### src/rtl/dsp_mac_seq_if.sv
// Operand stream and result handshake between a client and the dot-product sequencer.
// The client uses the master modport and the sequencer uses the slave modport.
interface dsp_mac_seq_if #(
  parameter int B_WIDTH = 18
);
  logic                      in_valid;
  logic                      in_ready;
  logic signed [24:0]        in_a;
  logic signed [B_WIDTH-1:0] in_b;
  logic                      res_valid;
  logic                      res_ready;
  logic [47:0]               res_data;

  modport master (
    output in_valid, in_a, in_b, res_ready,
    input  in_ready, res_valid, res_data
  );

  modport slave (
    input  in_valid, in_a, in_b, res_ready,
    output in_ready, res_valid, res_data
  );
endinterface

### src/rtl/dsp_mac_seq.sv
// Sequencer that drives a DSP slice (A/B/M/P registers) to accumulate sum(a_i*b_i) in P,
// then returns the final 48-bit P value over a valid/ready result port.
module dsp_mac_seq #(
  parameter int LEN_WIDTH = 8,
  parameter int A_WIDTH   = 30,
  parameter int B_WIDTH   = 18
) (
  input  logic                 clk,
  input  logic                 rstn,
  input  logic                 start,
  input  logic [LEN_WIDTH-1:0] len,
  output logic                 busy,
  dsp_mac_seq_if.slave         bus,
  output logic [A_WIDTH-1:0]   dsp_a,
  output logic [B_WIDTH-1:0]   dsp_b,
  output logic                 dsp_cea2,
  output logic                 dsp_ceb2,
  output logic                 dsp_cem,
  output logic                 dsp_cep,
  output logic [6:0]           dsp_opmode,
  output logic [3:0]           dsp_alumode,
  output logic [2:0]           dsp_carryinsel,
  input  logic [47:0]          dsp_p
);
  // Stage 1 = M register loaded, 2 = P register loaded, 3 = P visible on dsp_p.
  localparam int STAGES = 3;

  localparam logic [6:0] OP_LOAD = 7'b000_01_01;  // P = M
  localparam logic [6:0] OP_ACC  = 7'b010_01_01;  // P = P + M

  typedef enum logic [1:0] {IDLE, RUN, DRAIN, OUT} state_t;

  state_t               state_q, state_d;
  logic [LEN_WIDTH-1:0] cnt_q;
  logic                 first_q;
  logic [47:0]          res_q;

  logic [STAGES:1] vld_pipe;
  logic [STAGES:1] first_pipe;
  logic [STAGES:1] last_pipe;

  logic fire, fire_first, fire_last, accept, capture;

  assign bus.in_ready = (state_q == RUN);
  assign fire         = bus.in_valid && bus.in_ready;
  assign fire_first   = fire && first_q;
  assign fire_last    = fire && (cnt_q == LEN_WIDTH'(1));
  assign accept       = (state_q == IDLE) && start && (len != '0);
  assign capture      = (state_q == DRAIN) && last_pipe[STAGES];

  // Next-state and status outputs
  always_comb begin
    state_d       = state_q;
    busy          = (state_q != IDLE);
    bus.res_valid = 1'b0;
    case (state_q)
      IDLE:    if (accept) state_d = RUN;
      RUN:     if (fire_last) state_d = DRAIN;
      DRAIN:   if (capture) state_d = OUT;
      OUT: begin
        bus.res_valid = 1'b1;
        if (bus.res_ready) state_d = IDLE;
      end
      default: state_d = IDLE;
    endcase
  end

  always_ff @(posedge clk) begin
    if (!rstn) state_q <= IDLE;
    else       state_q <= state_d;
  end

  always_ff @(posedge clk) begin
    if (!rstn) begin
      cnt_q   <= '0;
      first_q <= 1'b0;
    end else if (accept) begin
      cnt_q   <= len;
      first_q <= 1'b1;
    end else if (fire) begin
      cnt_q   <= cnt_q - LEN_WIDTH'(1);
      first_q <= 1'b0;
    end
  end

  // Stages never stall: tags simply follow the pair down the slice pipeline.
  always_ff @(posedge clk) begin
    if (!rstn) begin
      vld_pipe   <= '0;
      first_pipe <= '0;
      last_pipe  <= '0;
    end else begin
      vld_pipe   <= {vld_pipe[STAGES-1:1], fire};
      first_pipe <= {first_pipe[STAGES-1:1], fire_first};
      last_pipe  <= {last_pipe[STAGES-1:1], fire_last};
    end
  end

  always_ff @(posedge clk) begin
    if (!rstn)        res_q <= '0;
    else if (capture) res_q <= dsp_p;
  end

  assign bus.res_data = res_q;

  // Slice drive: A/B captured on fire, M and P enables follow the stage valids.
  assign dsp_a          = {{(A_WIDTH-25){bus.in_a[24]}}, bus.in_a};
  assign dsp_b          = bus.in_b;
  assign dsp_cea2       = fire;
  assign dsp_ceb2       = fire;
  assign dsp_cem        = vld_pipe[1];
  assign dsp_cep        = vld_pipe[2];
  // Z=0 on the first product makes any stale P from before reset irrelevant.
  assign dsp_opmode     = vld_pipe[2] ? (first_pipe[2] ? OP_LOAD : OP_ACC) : 7'b0;
  assign dsp_alumode    = 4'b0000;
  assign dsp_carryinsel = 3'b000;
endmodule
### src/flat_wrapper.sv
// flat-port wrapper written by rule: the top's interface ports become plain ports
module dsp_mac_seq_flat 
#(
  parameter int LEN_WIDTH = 8,
  parameter int A_WIDTH   = 30,
  parameter int B_WIDTH   = 18
)
  (clk, rstn, start, len, busy, dsp_a, dsp_b, dsp_cea2, dsp_ceb2, dsp_cem, dsp_cep, dsp_opmode, dsp_alumode, dsp_carryinsel, dsp_p, bus_in_valid, bus_in_a, bus_in_b, bus_res_ready, bus_in_ready, bus_res_valid, bus_res_data);
  dsp_mac_seq_if #(.B_WIDTH(B_WIDTH)) bus_i ();
  input  logic clk;
  input  logic rstn;
  input  logic start;
  input  logic [LEN_WIDTH-1:0] len;
  output logic busy;
  output logic [A_WIDTH-1:0] dsp_a;
  output logic [B_WIDTH-1:0] dsp_b;
  output logic dsp_cea2;
  output logic dsp_ceb2;
  output logic dsp_cem;
  output logic dsp_cep;
  output logic [6:0] dsp_opmode;
  output logic [3:0] dsp_alumode;
  output logic [2:0] dsp_carryinsel;
  input  logic [47:0] dsp_p;
  input wire logic [$bits(bus_i.in_valid)-1:0] bus_in_valid;
  input wire logic [$bits(bus_i.in_a)-1:0] bus_in_a;
  input wire logic [$bits(bus_i.in_b)-1:0] bus_in_b;
  input wire logic [$bits(bus_i.res_ready)-1:0] bus_res_ready;
  output wire logic [$bits(bus_i.in_ready)-1:0] bus_in_ready;
  output wire logic [$bits(bus_i.res_valid)-1:0] bus_res_valid;
  output wire logic [$bits(bus_i.res_data)-1:0] bus_res_data;
  assign bus_i.in_valid = bus_in_valid;
  assign bus_i.in_a = bus_in_a;
  assign bus_i.in_b = bus_in_b;
  assign bus_i.res_ready = bus_res_ready;
  assign bus_in_ready = bus_i.in_ready;
  assign bus_res_valid = bus_i.res_valid;
  assign bus_res_data = bus_i.res_data;
  dsp_mac_seq #(.LEN_WIDTH(LEN_WIDTH), .A_WIDTH(A_WIDTH), .B_WIDTH(B_WIDTH)) u_core (.clk(clk), .rstn(rstn), .start(start), .len(len), .busy(busy), .bus(bus_i), .dsp_a(dsp_a), .dsp_b(dsp_b), .dsp_cea2(dsp_cea2), .dsp_ceb2(dsp_ceb2), .dsp_cem(dsp_cem), .dsp_cep(dsp_cep), .dsp_opmode(dsp_opmode), .dsp_alumode(dsp_alumode), .dsp_carryinsel(dsp_carryinsel), .dsp_p(dsp_p));
endmodule
### config.mk
export PLATFORM = ihp-sg13g2
export DESIGN_NAME = dsp_mac_seq_flat
export DESIGN_NICKNAME = d
export VERILOG_FILES = /design/src/rtl/dsp_mac_seq_if.sv /design/src/rtl/dsp_mac_seq.sv /design/src/flat_wrapper.sv
export SDC_FILE = /design/constraint.sdc
export NUM_CORES = 1
export LEC_CHECK = 0
export ABC_AREA = 0
export BUFFER_PORTS_ARGS = -buffer_cell sg13g2_buf_2
export CORE_ASPECT_RATIO = 1.2
export CORE_MARGIN = 20
export CORE_UTILIZATION = 30
export DETAILED_ROUTE_END_ITERATION = 10
export PLACE_DENSITY = 0.63
export SLEW_MARGIN = 0
export SYNTH_ARGS = -nofsm -noshare
export SYNTH_HDL_FRONTEND = slang
export SYNTH_SLANG_ARGS = --single-unit
### constraint.sdc
create_clock -name clk -period 0.8 [get_ports clk]
set_input_delay 0.08 -clock clk [delete_from_list [all_inputs] [get_ports clk]]
set_output_delay 0.08 -clock clk [all_outputs]
set_load 0.01 [all_outputs]
After elaboration in Yosys (flattened, before gate mapping)
Index checks and enable logic that the tools add are counted.
- add/subtract/negate cells: 1
- equal/unequal tests: 8
- mux-type cells: 12
- reduce and logical (&&, ||, !) cells: 11
- operators by type and width (kind ; count):
    8-bit two-way mux ; 2
    6-bit two-way mux ; 2
    8-bit by 1-bit == test with 1-bit output, second input constant ; 1
    2-bit two-way mux ; 4
    2-bit case mux with 4 select lines ; 1
    8-bit nonzero test ; 1
    8-bit by 1-bit subtractor with 8-bit output, second input constant ; 1
    1-bit logical AND ; 6
    2-bit == test, second input constant ; 2
    2-bit by 1-bit != test with 1-bit output, second input constant ; 2
    2-bit != test, second input constant ; 2
    4-bit AND reduction ; 1
    2-bit nonzero test ; 2
    1-bit two-way mux ; 3
    2-bit by 1-bit == test with 1-bit output, second input constant ; 1
    2-bit logical NOT ; 1
- flip-flop bits (word level): 66
- input port bits: 104
- output and inout bits: 117
- logic and storage cells: 39

Depth between registers and ports, before layout
Gate-level depths: netlist of the first run.
- depth after elaboration: 5
- depth in mapped cells: 7
- depth with buffers taken out: 4

Worst setup path before layout of the first run
No wires, ideal clock.
- kind: register to register
- start: register u_core.state_q[1]
- end: register u_core.cnt_q[6]
- setup time: 0.138 ns
- data arrival time: 0.718 ns
- data required time: 0.662 ns
- path slack: -0.056 ns
- cell stages (with the launch flop): 7
- path buffers: 2
- period minus slack after synthesis: 0.856 ns
- path through: dfrbpq_1 > buf_4 > nor2b_1 > nor2b_1 > buf_2 > a22oi_1 > a221oi_1
- word-level cells in the longest chain between the ends: 4
- elaborated cells between the ends (all ways): 7
- classes of those cells: eq/ne: 1; mux: 1; reduce/logical: 5
- RTL lines (item ; line ; text):
    start: declaration ; dsp_mac_seq.sv:33 ; state_t state_q, state_d;
    start signal: assignment ; dsp_mac_seq.sv:70 ; else state_q <= state_d;
    2-bit logical NOT ; dsp_mac_seq.sv:48 ; assign accept = (state_q == IDLE) && start && (len != '0);
    1-bit logical AND (2 in series) ; dsp_mac_seq.sv:48 ;
    8-bit two-way mux / 2-bit nonzero test (equally long branches) ; - ;
    end signal: assignment ; dsp_mac_seq.sv:78 ; cnt_q <= len;
    end signal: assignment ; dsp_mac_seq.sv:81 ; cnt_q <= cnt_q - LEN_WIDTH'(1);
    end: declaration ; dsp_mac_seq.sv:34 ; logic [LEN_WIDTH-1:0] cnt_q;
Parallel ways exist; a longest one is shown, timed or not.
A chain may end at the register's enable or synchronous reset.

Final worst setup path of the first run
- start: register u_core.state_q[1]
- end: register u_core.state_q[1]
- word-level cells in the longest chain between the ends: 5
- elaborated cells between the ends (all ways): 15
- classes of those cells: eq/ne: 7; mux: 1; reduce/logical: 7
- RTL lines (item ; line):
    2-bit by 1-bit == test with 1-bit output / 2-bit logical NOT (equally long branches) ; dsp_mac_seq.sv:44, dsp_mac_seq.sv:56, dsp_mac_seq.sv:48
    1-bit logical AND (on tied branches) ; dsp_mac_seq.sv:45, dsp_mac_seq.sv:48
    1-bit logical AND (on tied branches) ; dsp_mac_seq.sv:47, dsp_mac_seq.sv:48
    2-bit != test (no source line) / 2-bit by 1-bit != test with 1-bit output (equally long branches) ; -
    4-bit AND reduction (no source line) ; -
Parallel ways exist; a longest one is shown, timed or not.

==> results.sh, run 1 <==
export IMPL_antenna_found_initial=0
export IMPL_start_kind="flop"
export IMPL_p_leak_uw=0.666
export IMPL_finalHoldViolCount=0
export IMPL_layout_setup_ws_ns=-0.191
export IMPL_drt_initial_drc_count=164
export IMPL_arrival_ns=1.16
export IMPL_powerDensity_mw_per_mm2=932
export IMPL_insertion_delay_ns=0.30
export IMPL_metal3_usage_pct=9.04
export IMPL_drc_errors=0
export IMPL_grt_max_degree=17
export IMPL_yosys_area_top_type_share_pct=53.9
export IMPL_rows=40
export IMPL_p_clk_share_pct=44.3
export IMPL_max_cap_viol_count=0
export IMPL_p_int_uw=8000
export IMPL_die_w_um=169
export IMPL_synth_distinct_cells=31
export IMPL_r2r_start="u_core.state_q[1]"
export IMPL_start_util_pct=30.8
export IMPL_place_inst=570
export IMPL_cts_sink_count=66
export IMPL_ant_nets=0
export IMPL_grt_pass1_wl_mm=24.7
export IMPL_stdcell_area_mm2=0.0103
export IMPL_nNetsFinal=760
export IMPL_synth_top_cell_by_area="dfrbpq_1"
export IMPL_drtPass1Iterations=4
export IMPL_grt_metal2_usage_pct=19.0
export IMPL_slew_headroom_pct=92.2
export IMPL_fin_cells=668
export IMPL_peakVddDrop_mv=47.1
export IMPL_hold_path_class="input port to flop"
export IMPL_fill_cells=1076
export IMPL_yosysWarnings=1
export IMPL_drv_fanout=1
export IMPL_synth_area_per_cell_um2=15.6
export IMPL_io_pins=221
export IMPL_cp_num_buf_inv=2
export IMPL_critPathLaunch="u_core.state_q[1]"
export IMPL_die_area_mm2=0.0330
export IMPL_gr_usage_all_layers_pct=6.77
export IMPL_drv_slew=0
export IMPL_p_comb_share_pct=8.0
export IMPL_synth_area_leaders="dfrbpq_1 (54%), buf_1 (9.3%), o21ai_1 (8.5%)"
export IMPL_setup_violations=67
export IMPL_dpl_instance_area_mm2=0.00773
export IMPL_core_area_mm2=0.0195
export IMPL_cp_cell_sequence="nand3b_1 -> buf_1 -> buf_1 -> o21ai_1 -> and2_1"
export IMPL_synth_area_mm2=0.00600
export IMPL_wire_per_inst_um=25.0
export IMPL_grt_busiest_layer="Metal2"
export IMPL_place_gp_congestion=0.562
export IMPL_num_antenna_cells=0
export IMPL_swShare_pct=16.5
export IMPL_drive_above_1_share_pct=44.2
export IMPL_cpMaxStageDelayCell="dfrbpq_2"
export IMPL_numCtsBuffers=17
export IMPL_vias_per_cell=5.11
export IMPL_syn2layout_area_growth_pct=71.5
export IMPL_pwr_share_seq_pct=47.6
export IMPL_cts_tree="built"
export IMPL_violations="max-fanout violations, negative setup slack"
export IMPL_power_switching_uw=1590
export IMPL_syn_inst=385
export IMPL_ctsHtreeMaxLevel=4
export IMPL_grt_pass1_vias=3528
export IMPL_port_buffers=118
export IMPL_finalCritPeriodShare_pct=124
export IMPL_ys_flop_type="dfrbpq_1"
export IMPL_wirelength_mm=16.7
export IMPL_end_kind="flop"
export IMPL_dieHeight_um=195
export IMPL_crit_top_cell="buf_1"
export IMPL_ys_seq_area_share_pct=53.9
export IMPL_synth_seq_cells=66
export IMPL_tightest_slew_ns=0.195
export IMPL_synthTopCellsByCount="buf_1 (77), dfrbpq_1 (66), o21ai_1 (56), a21oi_1 (53), nand2_1 (52)"
export IMPL_tap_cells=0
export IMPL_min_period_ns=0.991
export IMPL_rsz0062_at_grt="true"
export IMPL_worstSetupPathType="flop to flop"
export IMPL_yosysMostFrequentCell="buf_1"
export IMPL_fin_skew_ns=0.0131
export IMPL_fmaxAchievable_mhz=1010
export IMPL_worstPathRequired_ns=0.97
export IMPL_cts_root_buf="buf_8"
export IMPL_critPathMaxFanout=6
export IMPL_status="finished with violations"
export IMPL_clkSlewWorstSetupHoldPaths_ns=0.03
export IMPL_max_stage_delay_ns=0.21
export IMPL_overflow=0
export IMPL_post_dp_hpwl_mm=12.2
export IMPL_min_from="len[5]"
export IMPL_finish_utilization_pct=52.9
export IMPL_num_vias=3416
export IMPL_clockBufferDepth=2
export IMPL_cp_top_family="simple AND/OR/NAND/NOR gates"
export IMPL_grtUsagemetal4_pct=0.245
==> worst paths after layout <==
check,to,slack [ns],cells past startpoint
setup / recovery,u_core.state_q[1],-0.19,5
hold / removal,u_core.cnt_q[5],0.03,4
setup reg to reg,u_core.state_q[1],-0.19,5
hold reg to reg,u_core.last_pipe[2],0.26,1
==> kinds of logic (layout without fill, tap and decap cells) <==
group / Yosys count / in the layout / share of synthesized area, %
compound gates: 123 / 123 / 19.5
other cells: 2 / 77 / 0.242
flops: 66 / 66 / 53.9
buf+inv: 97 / 305 / 12.3
simple gates: 95 / 95 / 13.5
xor+xnor: 2 / 2 / 0.484
==> through the flow <==
step / hold WS (ns) / setup TNS [ns] / total power (uW) / setup WS, ns
floorplan: 0.179 / -0.691 / 4920 / -0.0316
global placement: 0.160 / -8.18 / 5080 / -0.186
detailed placement: 0.160 / -10.53 / 5080 / -0.225
CTS: 0.0208 / -5.98 / 9600 / -0.165
global route: 0.0122 / -11.25 / 9900 / -0.280
finish: 0.0323 / -7.11 / 9590 / -0.191
==> final cells by class <==
cell class / count / area, um2 / area share (%)
clock inverter: 14 / 76.2 / 0.740
multi-input combinational: 220 / 2480 / 24.1
clock buffer: 17 / 749 / 7.28
tie: 77 / 559 / 5.43
timing repair buffer: 265 / 3130 / 30.4
inverter: 9 / 50.8 / 0.494
sequential: 66 / 3250 / 31.6
==> routing by layer <==
layer	wire length [um]	share of wire, %	vias to the layer above
Metal3	6470	39	103
Metal4	621	3.7	0
Metal1	-	-	1779
Metal2	9590	57	1534
Metal5	0	0	-
==> placed cells by master, fill, tap and decap left out, types with 2 or more instances in the layout <==
cell,n
buf_2,126
tiehi,66
buf_1,59
dfrbpq_1,58
o21ai_1,56
nand2_2,51
dlygate4sd3_1,48
a21oi_2,44
inv_1,22
buf_16,21
buf_8,18
tielo,11
buf_4,10
and2_1,9
a21oi_1,9
dfrbpq_2,8
a221oi_1,7
nor2_2,6
nor2b_2,5
nor2_1,4
a22oi_1,4
nor4_2,3
a21o_1,3
nand2_1,3
nand4_1,2
nor3_2,2
xor2_1,2
nor3_1,2
or2_1,2
==> sequential cells by signal, summed over array words and instances, names as in the netlist <==
signal,flops
u_core.bus.res_data,48
u_core.first_q,1
u_core.vld_pipe,2
u_core.first_pipe,2
u_core.cnt_q,8
u_core.last_pipe,3
u_core.state_q,2
==> power by group through the flow <==
stage / Sequential (uW) / Combinational, uW / Clock (uW)
finish: 4570 / 771 / 4250
global route: 4570 / 835 / 4490
CTS: 4560 / 712 / 4330
detailed placement: 4590 / 491 / 0
global placement: 4590 / 485 / 0
floorplan: 4590 / 328 / 0
==> repair_timing <==
action / 4_1_cts / 5_1_grt
endpoints found under the setup margin: 68 / 68
setup buffers: 10 / 11
endpoints found under the hold margin: 48 / 0
hold buffers: 48 / 0
pin swaps: 56 / 12
gates resized for setup: 116 / 24
==> worst min-delay path: cells and delay by family <==
family	cells	cell delay [ns]
buffers and inverters	3	0.15
AOI/OAI and AO/OA	1	0.06
(Power assumes the default switching activity.)
==> run 2: changes to the inputs <==
Settings changed: ABC_AREA 0 to 1.
==> results.sh, run 2 <==
export IMPL_synth_simple_area_share_pct=11.1
export IMPL_arrival_ns=1.20
export IMPL_grt_pass1_wl_mm=22.3
export IMPL_die_w_um=170
export IMPL_metal2_length_mm=8.44
export IMPL_r2r_start="u_core.state_q[1]"
export IMPL_p_leak_uw=0.696
export IMPL_grt_pass1_vias=3305
export IMPL_synth_distinct_cells=30
export IMPL_cts_tree="built"
export IMPL_routed_top_layer="Metal5"
export IMPL_hold_ws_ns=0.0458
export IMPL_synth_compound_area_share_pct=17.3
export IMPL_cp_cell_sequence="buf_2 -> nor2_2 -> nand2_2 -> inv_4 -> buf_8 -> buf_1 -> a22oi_1 -> a21oi_1"
export IMPL_synth_area_mm2=0.00605
export IMPL_drv_slew=0
export IMPL_finalCritPeriodShare_pct=130
export IMPL_place_inst=588
export IMPL_drv_fanout=1
export IMPL_ctsHtreeMaxLevel=4
export IMPL_metal4WireLength_um=597
export IMPL_yosysWarnings=1
export IMPL_drc_errors=0
export IMPL_critPathLaunch="u_core.state_q[1]"
export IMPL_yosys_area_top_type_share_pct=53.5
export IMPL_numCtsBuffers=17
export IMPL_clockBufferDepth=2
export IMPL_finalHoldViolCount=0
export IMPL_cp_top_family="buffers and inverters"
export IMPL_critPathMaxFanout=6
export IMPL_powerDensity_mw_per_mm2=986
export IMPL_grt_max_degree=17
export IMPL_synthMuxAreaShare_pct=0
export IMPL_clkSlewWorstSetupHoldPaths_ns=0.03
export IMPL_largest_register_ffs=48
export IMPL_num_vias=3190
export IMPL_fmaxAchievable_mhz=962
export IMPL_reg2reg_depth=8
export IMPL_yosysMostFrequentCell="buf_1"
export IMPL_port_buffers=118
export IMPL_fin_cells=685
export IMPL_stdcell_area_mm2=0.00985
export IMPL_die_area_mm2=0.0332
export IMPL_overflow=0
export IMPL_synth_comb_area_leader="buffers and inverters"
export IMPL_dpl_instance_area_mm2=0.00777
export IMPL_status="finished with violations"
export IMPL_cts_sink_count=66
export IMPL_place_gp_congestion=0.564
export IMPL_insertion_delay_ns=0.29
export IMPL_finalSetupTns_ns=-11.38
export IMPL_endpoint="u_core.cnt_q[1]"
export IMPL_dieHeight_um=196
export IMPL_tightest_slew_ns=0.170
export IMPL_ys_flop_type="dfrbpq_1"
export IMPL_max_stage_delay_ns=0.19
export IMPL_syn2layout_area_growth_pct=62.9
export IMPL_drtPass1Iterations=5
export IMPL_syn_inst=400
export IMPL_hold_path_class="input port to flop"
export IMPL_tap_cells=0
export IMPL_synthTopCellsByCount="buf_1 (67), dfrbpq_1 (66), inv_1 (59), a21oi_1 (53), o21ai_1 (52)"
export IMPL_rrSetupSlack_ns=-0.24
export IMPL_wl_metal3_mm=6.00
export IMPL_yosys_area_share_xor_xnor_pct=0.480
export IMPL_end_kind="flop"
export IMPL_violations="max-fanout violations, negative setup slack"
export IMPL_cpMaxStageDelayCell="dfrbpq_2"
export IMPL_post_dp_hpwl_mm=11.2
export IMPL_min_from="rstn"
export IMPL_rows=40
export IMPL_ant_nets=0
export IMPL_wire_per_inst_um=22.0
export IMPL_layout_commonest_cell="buf_2"
export IMPL_rsz0062_at_grt="true"
export IMPL_setup_violations=67
export IMPL_num_antenna_cells=0
export IMPL_fin_skew_ns=0.00214
export IMPL_start_kind="flop"
export IMPL_min_period_ns=1.04
export IMPL_antenna_found_initial=0
export IMPL_io_pins=221
export IMPL_cts_root_buf="buf_8"
export IMPL_nNetsFinal=777
export IMPL_worstSetupPathType="flop to flop"
export IMPL_fill_cells=1103
export IMPL_gr_usage_all_layers_pct=6.05
export IMPL_synth_seq_cells=66
export IMPL_drive_above_1_share_pct=31.5
export IMPL_cp_num_buf_inv=4
export IMPL_drt_initial_drc_count=149
export IMPL_ys_seq_area_share_pct=53.5
export IMPL_wirelength_mm=15.0
export IMPL_worstPathRequired_ns=0.96
export IMPL_peakVddDrop_mv=14.2
export IMPL_layout_common_cells="buf_2 (135), inv_1 (72), tiehi (66)"
export IMPL_layout_setup_ws_ns=-0.239
export IMPL_vias_per_cell=4.66
export IMPL_synth_area_leaders="dfrbpq_1 (53%), buf_1 (8.0%), a21oi_1 (8.0%)"
export IMPL_r2r_end="u_core.cnt_q[1]"
export IMPL_core_area_mm2=0.0195
export IMPL_start_util_pct=31.0
export IMPL_synth_top_cell_by_area="dfrbpq_1"
export IMPL_worstSetupPathDepth=8
export IMPL_slew_headroom_pct=93.2
export IMPL_synth_area_per_cell_um2=15.1
export IMPL_max_cap_viol_count=0
[run 2: area by class of cell]
cell class,instances,area (um2),area share [%]
Sequential cell,66,3240,32.9
Timing Repair Buffer,261,3090,31.4
Multi-Input combinational cell,185,1770,17.9
Clock buffer,17,749,7.61
Tie cell,77,559,5.67
Inverter,65,374,3.80
Clock inverter,14,76.2,0.774
[run 2: where the power goes]
part           switching [uW]  internal [uW]
clock network            1230           3040
logic                     388            474
registers                27.8           4550
total                    1650           8070
[run 2: through the flow]
stage	worst slack [ns]	power (uW)	utilization, %
2_1_floorplan	-0.0456	5060	-
3_3_place_gp	-0.149	5240	39.8
3_5_place_dp	-0.154	5250	39.8
4_1_cts	-0.274	9760	48.6
5_1_grt	-0.290	10000	50.4
6_report	-0.239	9710	50.4
[run 2: tightest hold or removal path: cells and delay by family]
family,cells,cell delay [ns]
compound gates,2,0.09
buf+inv,1,0.12
[run 2: metal layers]
metal	vias to the layer above	global-route usage [%]
Metal5	-	0
Metal4	2	0.665
Metal3	108	8.73
Metal2	1337	15.6
Metal1	1743	-
[run 2: kinds of logic after synthesis]
kind of cell | count (synthesis)
and+or+nand+nor | 71
buffers and inverters | 147
xor gates and xnor gates | 2
other | 2
DFF | 66
AOI/OAI and AO/OA | 112
[run 2: how the worst min path moves through the flow]
stage | depth (start not counted) | to | slack [ns]
floorplan | 2 | u_core.bus.res_data[1] | 0.18
global route | 3 | u_core.bus.res_data[23] | 0.05
CTS | 3 | u_core.bus.res_data[23] | 0.03
finish | 3 | u_core.bus.res_data[23] | 0.05
global placement | 0 | dsp_a[11] | 0.16
detailed placement | 0 | dsp_a[11] | 0.16
[run 2: repair_timing]
action                     CTS  global route
setup endpoints to repair   67            68
hold buffers                48             0
pin swaps                    6             7
resized for setup           15            34
setup buffers                8            11
hold endpoints to repair    48             0
cloned                       0             0
==> run 3: changes to the inputs <==
Clock period 0.8 ns to 0.9 ns, I/O delays scaled along.
==> results.sh, run 3 (synthesis gave the netlist of run 2 again) <==
export IMPL_syn2layout_area_growth_pct=68.6
export IMPL_pre_cts_ws_ns=-0.0757
export IMPL_finalCritPeriodShare_pct=116
export IMPL_io_pins=221
export IMPL_fmaxAchievable_mhz=955
export IMPL_port_buffers=118
export IMPL_cp_top_family="buffers and inverters"
export IMPL_vias_per_cell=4.73
export IMPL_hold_path_class="input port to flop"
export IMPL_setup_violations=64
export IMPL_whs_path_depth=3
export IMPL_ctsHtreeMaxLevel=4
export IMPL_cp_cell_sequence="buf_8 -> nor2_2 -> nand2_2 -> inv_4 -> buf_8 -> buf_8 -> buf_8"
export IMPL_nNetsFinal=769
export IMPL_peakVddDrop_mv=7.92
export IMPL_max_stage_delay_ns=0.19
export IMPL_worstPathRequired_ns=0.81
export IMPL_rows=40
export IMPL_post_dp_hpwl_mm=11.1
export IMPL_largest_register_ffs=48
export IMPL_numCtsBuffers=17
export IMPL_num_antenna_cells=0
export IMPL_drv_fanout=1
export IMPL_clockBufferDepth=2
export IMPL_gr_usage_all_layers_pct=6.21
export IMPL_start_kind="flop"
export IMPL_grt_pass1_wl_mm=22.7
export IMPL_wire_per_inst_um=22.6
export IMPL_dieHeight_um=196
export IMPL_grt_max_degree=17
export IMPL_crit_top_cell="buf_8"
export IMPL_reg2reg_depth=8
export IMPL_end_kind="output port"
export IMPL_wirelength_mm=15.3
export IMPL_layout_common_cells="buf_2 (124), inv_1 (72), tiehi (66)"
export IMPL_insertion_delay_ns=0.29
export IMPL_hold_ws_ns=0.0258
export IMPL_cp_num_buf_inv=5
export IMPL_wl_metal3_mm=5.83
export IMPL_metal2_length_mm=9.03
export IMPL_powerDensity_mw_per_mm2=852
export IMPL_worstSetupPathDepth=7
export IMPL_start_util_pct=31.0
export IMPL_drv_slew=0
export IMPL_cpMaxStageDelayCell="dfrbpq_2"
export IMPL_drive_above_1_share_pct=32.5
export IMPL_power_uw=8680
export IMPL_clkSlewWorstSetupHoldPaths_ns=0.03
export IMPL_tap_cells=0
export IMPL_core_area_mm2=0.0195
export IMPL_drt_initial_drc_count=139
export IMPL_arrival_ns=0.96
export IMPL_slew_headroom_pct=93.2
export IMPL_critPathMaxFanout=3
export IMPL_drc_errors=0
export IMPL_rsz0062_at_grt="true"
export IMPL_fin_cells=677
export IMPL_p_leak_uw=0.687
export IMPL_max_cap_viol_count=0
export IMPL_drtPass1Iterations=4
export IMPL_min_period_ns=1.05
export IMPL_violations="max-fanout violations, negative setup slack"
export IMPL_place_inst=578
export IMPL_cts_sink_count=66
export IMPL_overflow=0
export IMPL_place_gp_congestion=0.547
export IMPL_grt_pass1_vias=3310
export IMPL_tightest_slew_ns=0.170
export IMPL_cts_tree="built"
export IMPL_metal4WireLength_um=468
export IMPL_die_w_um=170
export IMPL_layout_setup_ws_ns=-0.147
export IMPL_fin_skew_ns=0.00382
export IMPL_worstSetupPathType="flop to output port"
export IMPL_status="finished with violations"
export IMPL_finalHoldViolCount=0
export IMPL_antenna_found_initial=0
export IMPL_ant_nets=0
export IMPL_cts_root_buf="buf_8"
export IMPL_num_vias=3199
export IMPL_layout_commonest_cell="buf_2"
export IMPL_die_area_mm2=0.0332
export IMPL_finalSetupTns_ns=-4.59
-- run 3: changes by cell type in the layout (fill, tap and decap cells not counted), sizes merged --
cell  before  now
buf      230  222
-- run 3: worst paths after layout --
check                                          start                      end  slack [ns]
worst max register to register     u_core.state_q[1]  u_core.bus.res_data[47]       -0.13
worst max-delay path               u_core.state_q[1]                 dsp_ceb2       -0.15
worst min register to register  u_core.first_pipe[1]     u_core.first_pipe[2]        0.26
worst min-delay path                          len[7]          u_core.cnt_q[7]        0.03
-- run 3: stage by stage --
step	cell area [um2]	utilization, %
after floorplan	6590	-
after global placement	7670	39.3
after detailed placement	7670	39.3
after CTS	9960	51.0
after global routing	10200	52.2
final	10200	52.2
-- run 3: cell type report --
class / count / area [um2]
Fill cell: 1076 / 9330
Inverter: 65 / 381
Clock inverter: 14 / 76.2
Tie cell: 77 / 559
Sequential cell: 66 / 3240
Multi-Input combinational cell: 185 / 1790
Timing Repair Buffer: 253 / 3400
Clock buffer: 17 / 749
-- run 3: where the power goes --
group / switching [uW] / internal (uW)
Combinational: 353 / 448
Sequential: 30.8 / 4050
Clock: 1100 / 2700
Total: 1480 / 7200
-- run 3: per-layer routing --
layer	share of wire (%)	track usage, %	up-vias
Metal1	-	-	1730
Metal2	59	16.9	1383
Metal3	38	8.41	84
Metal4	3.1	0.584	2
Metal5	0.0065	0	-
-- run 3: worst min-delay path, delay by kind of cell --
kind            cells  cell delay, ns
compound gates      2            0.11
buf+inv             1            0.06
-- run 3: repair_timing --
| action | 4_1_cts | 5_1_grt |
|---|---|---|
| setup endpoints to repair | 59 | 66 |
| hold endpoints to repair | 48 | 0 |
| gates resized for setup | 58 | 22 |
| setup buffers | 14 | 13 |
| pin swaps | 12 | 9 |
| cloned | 0 | 0 |
| hold buffers | 48 | 0 |
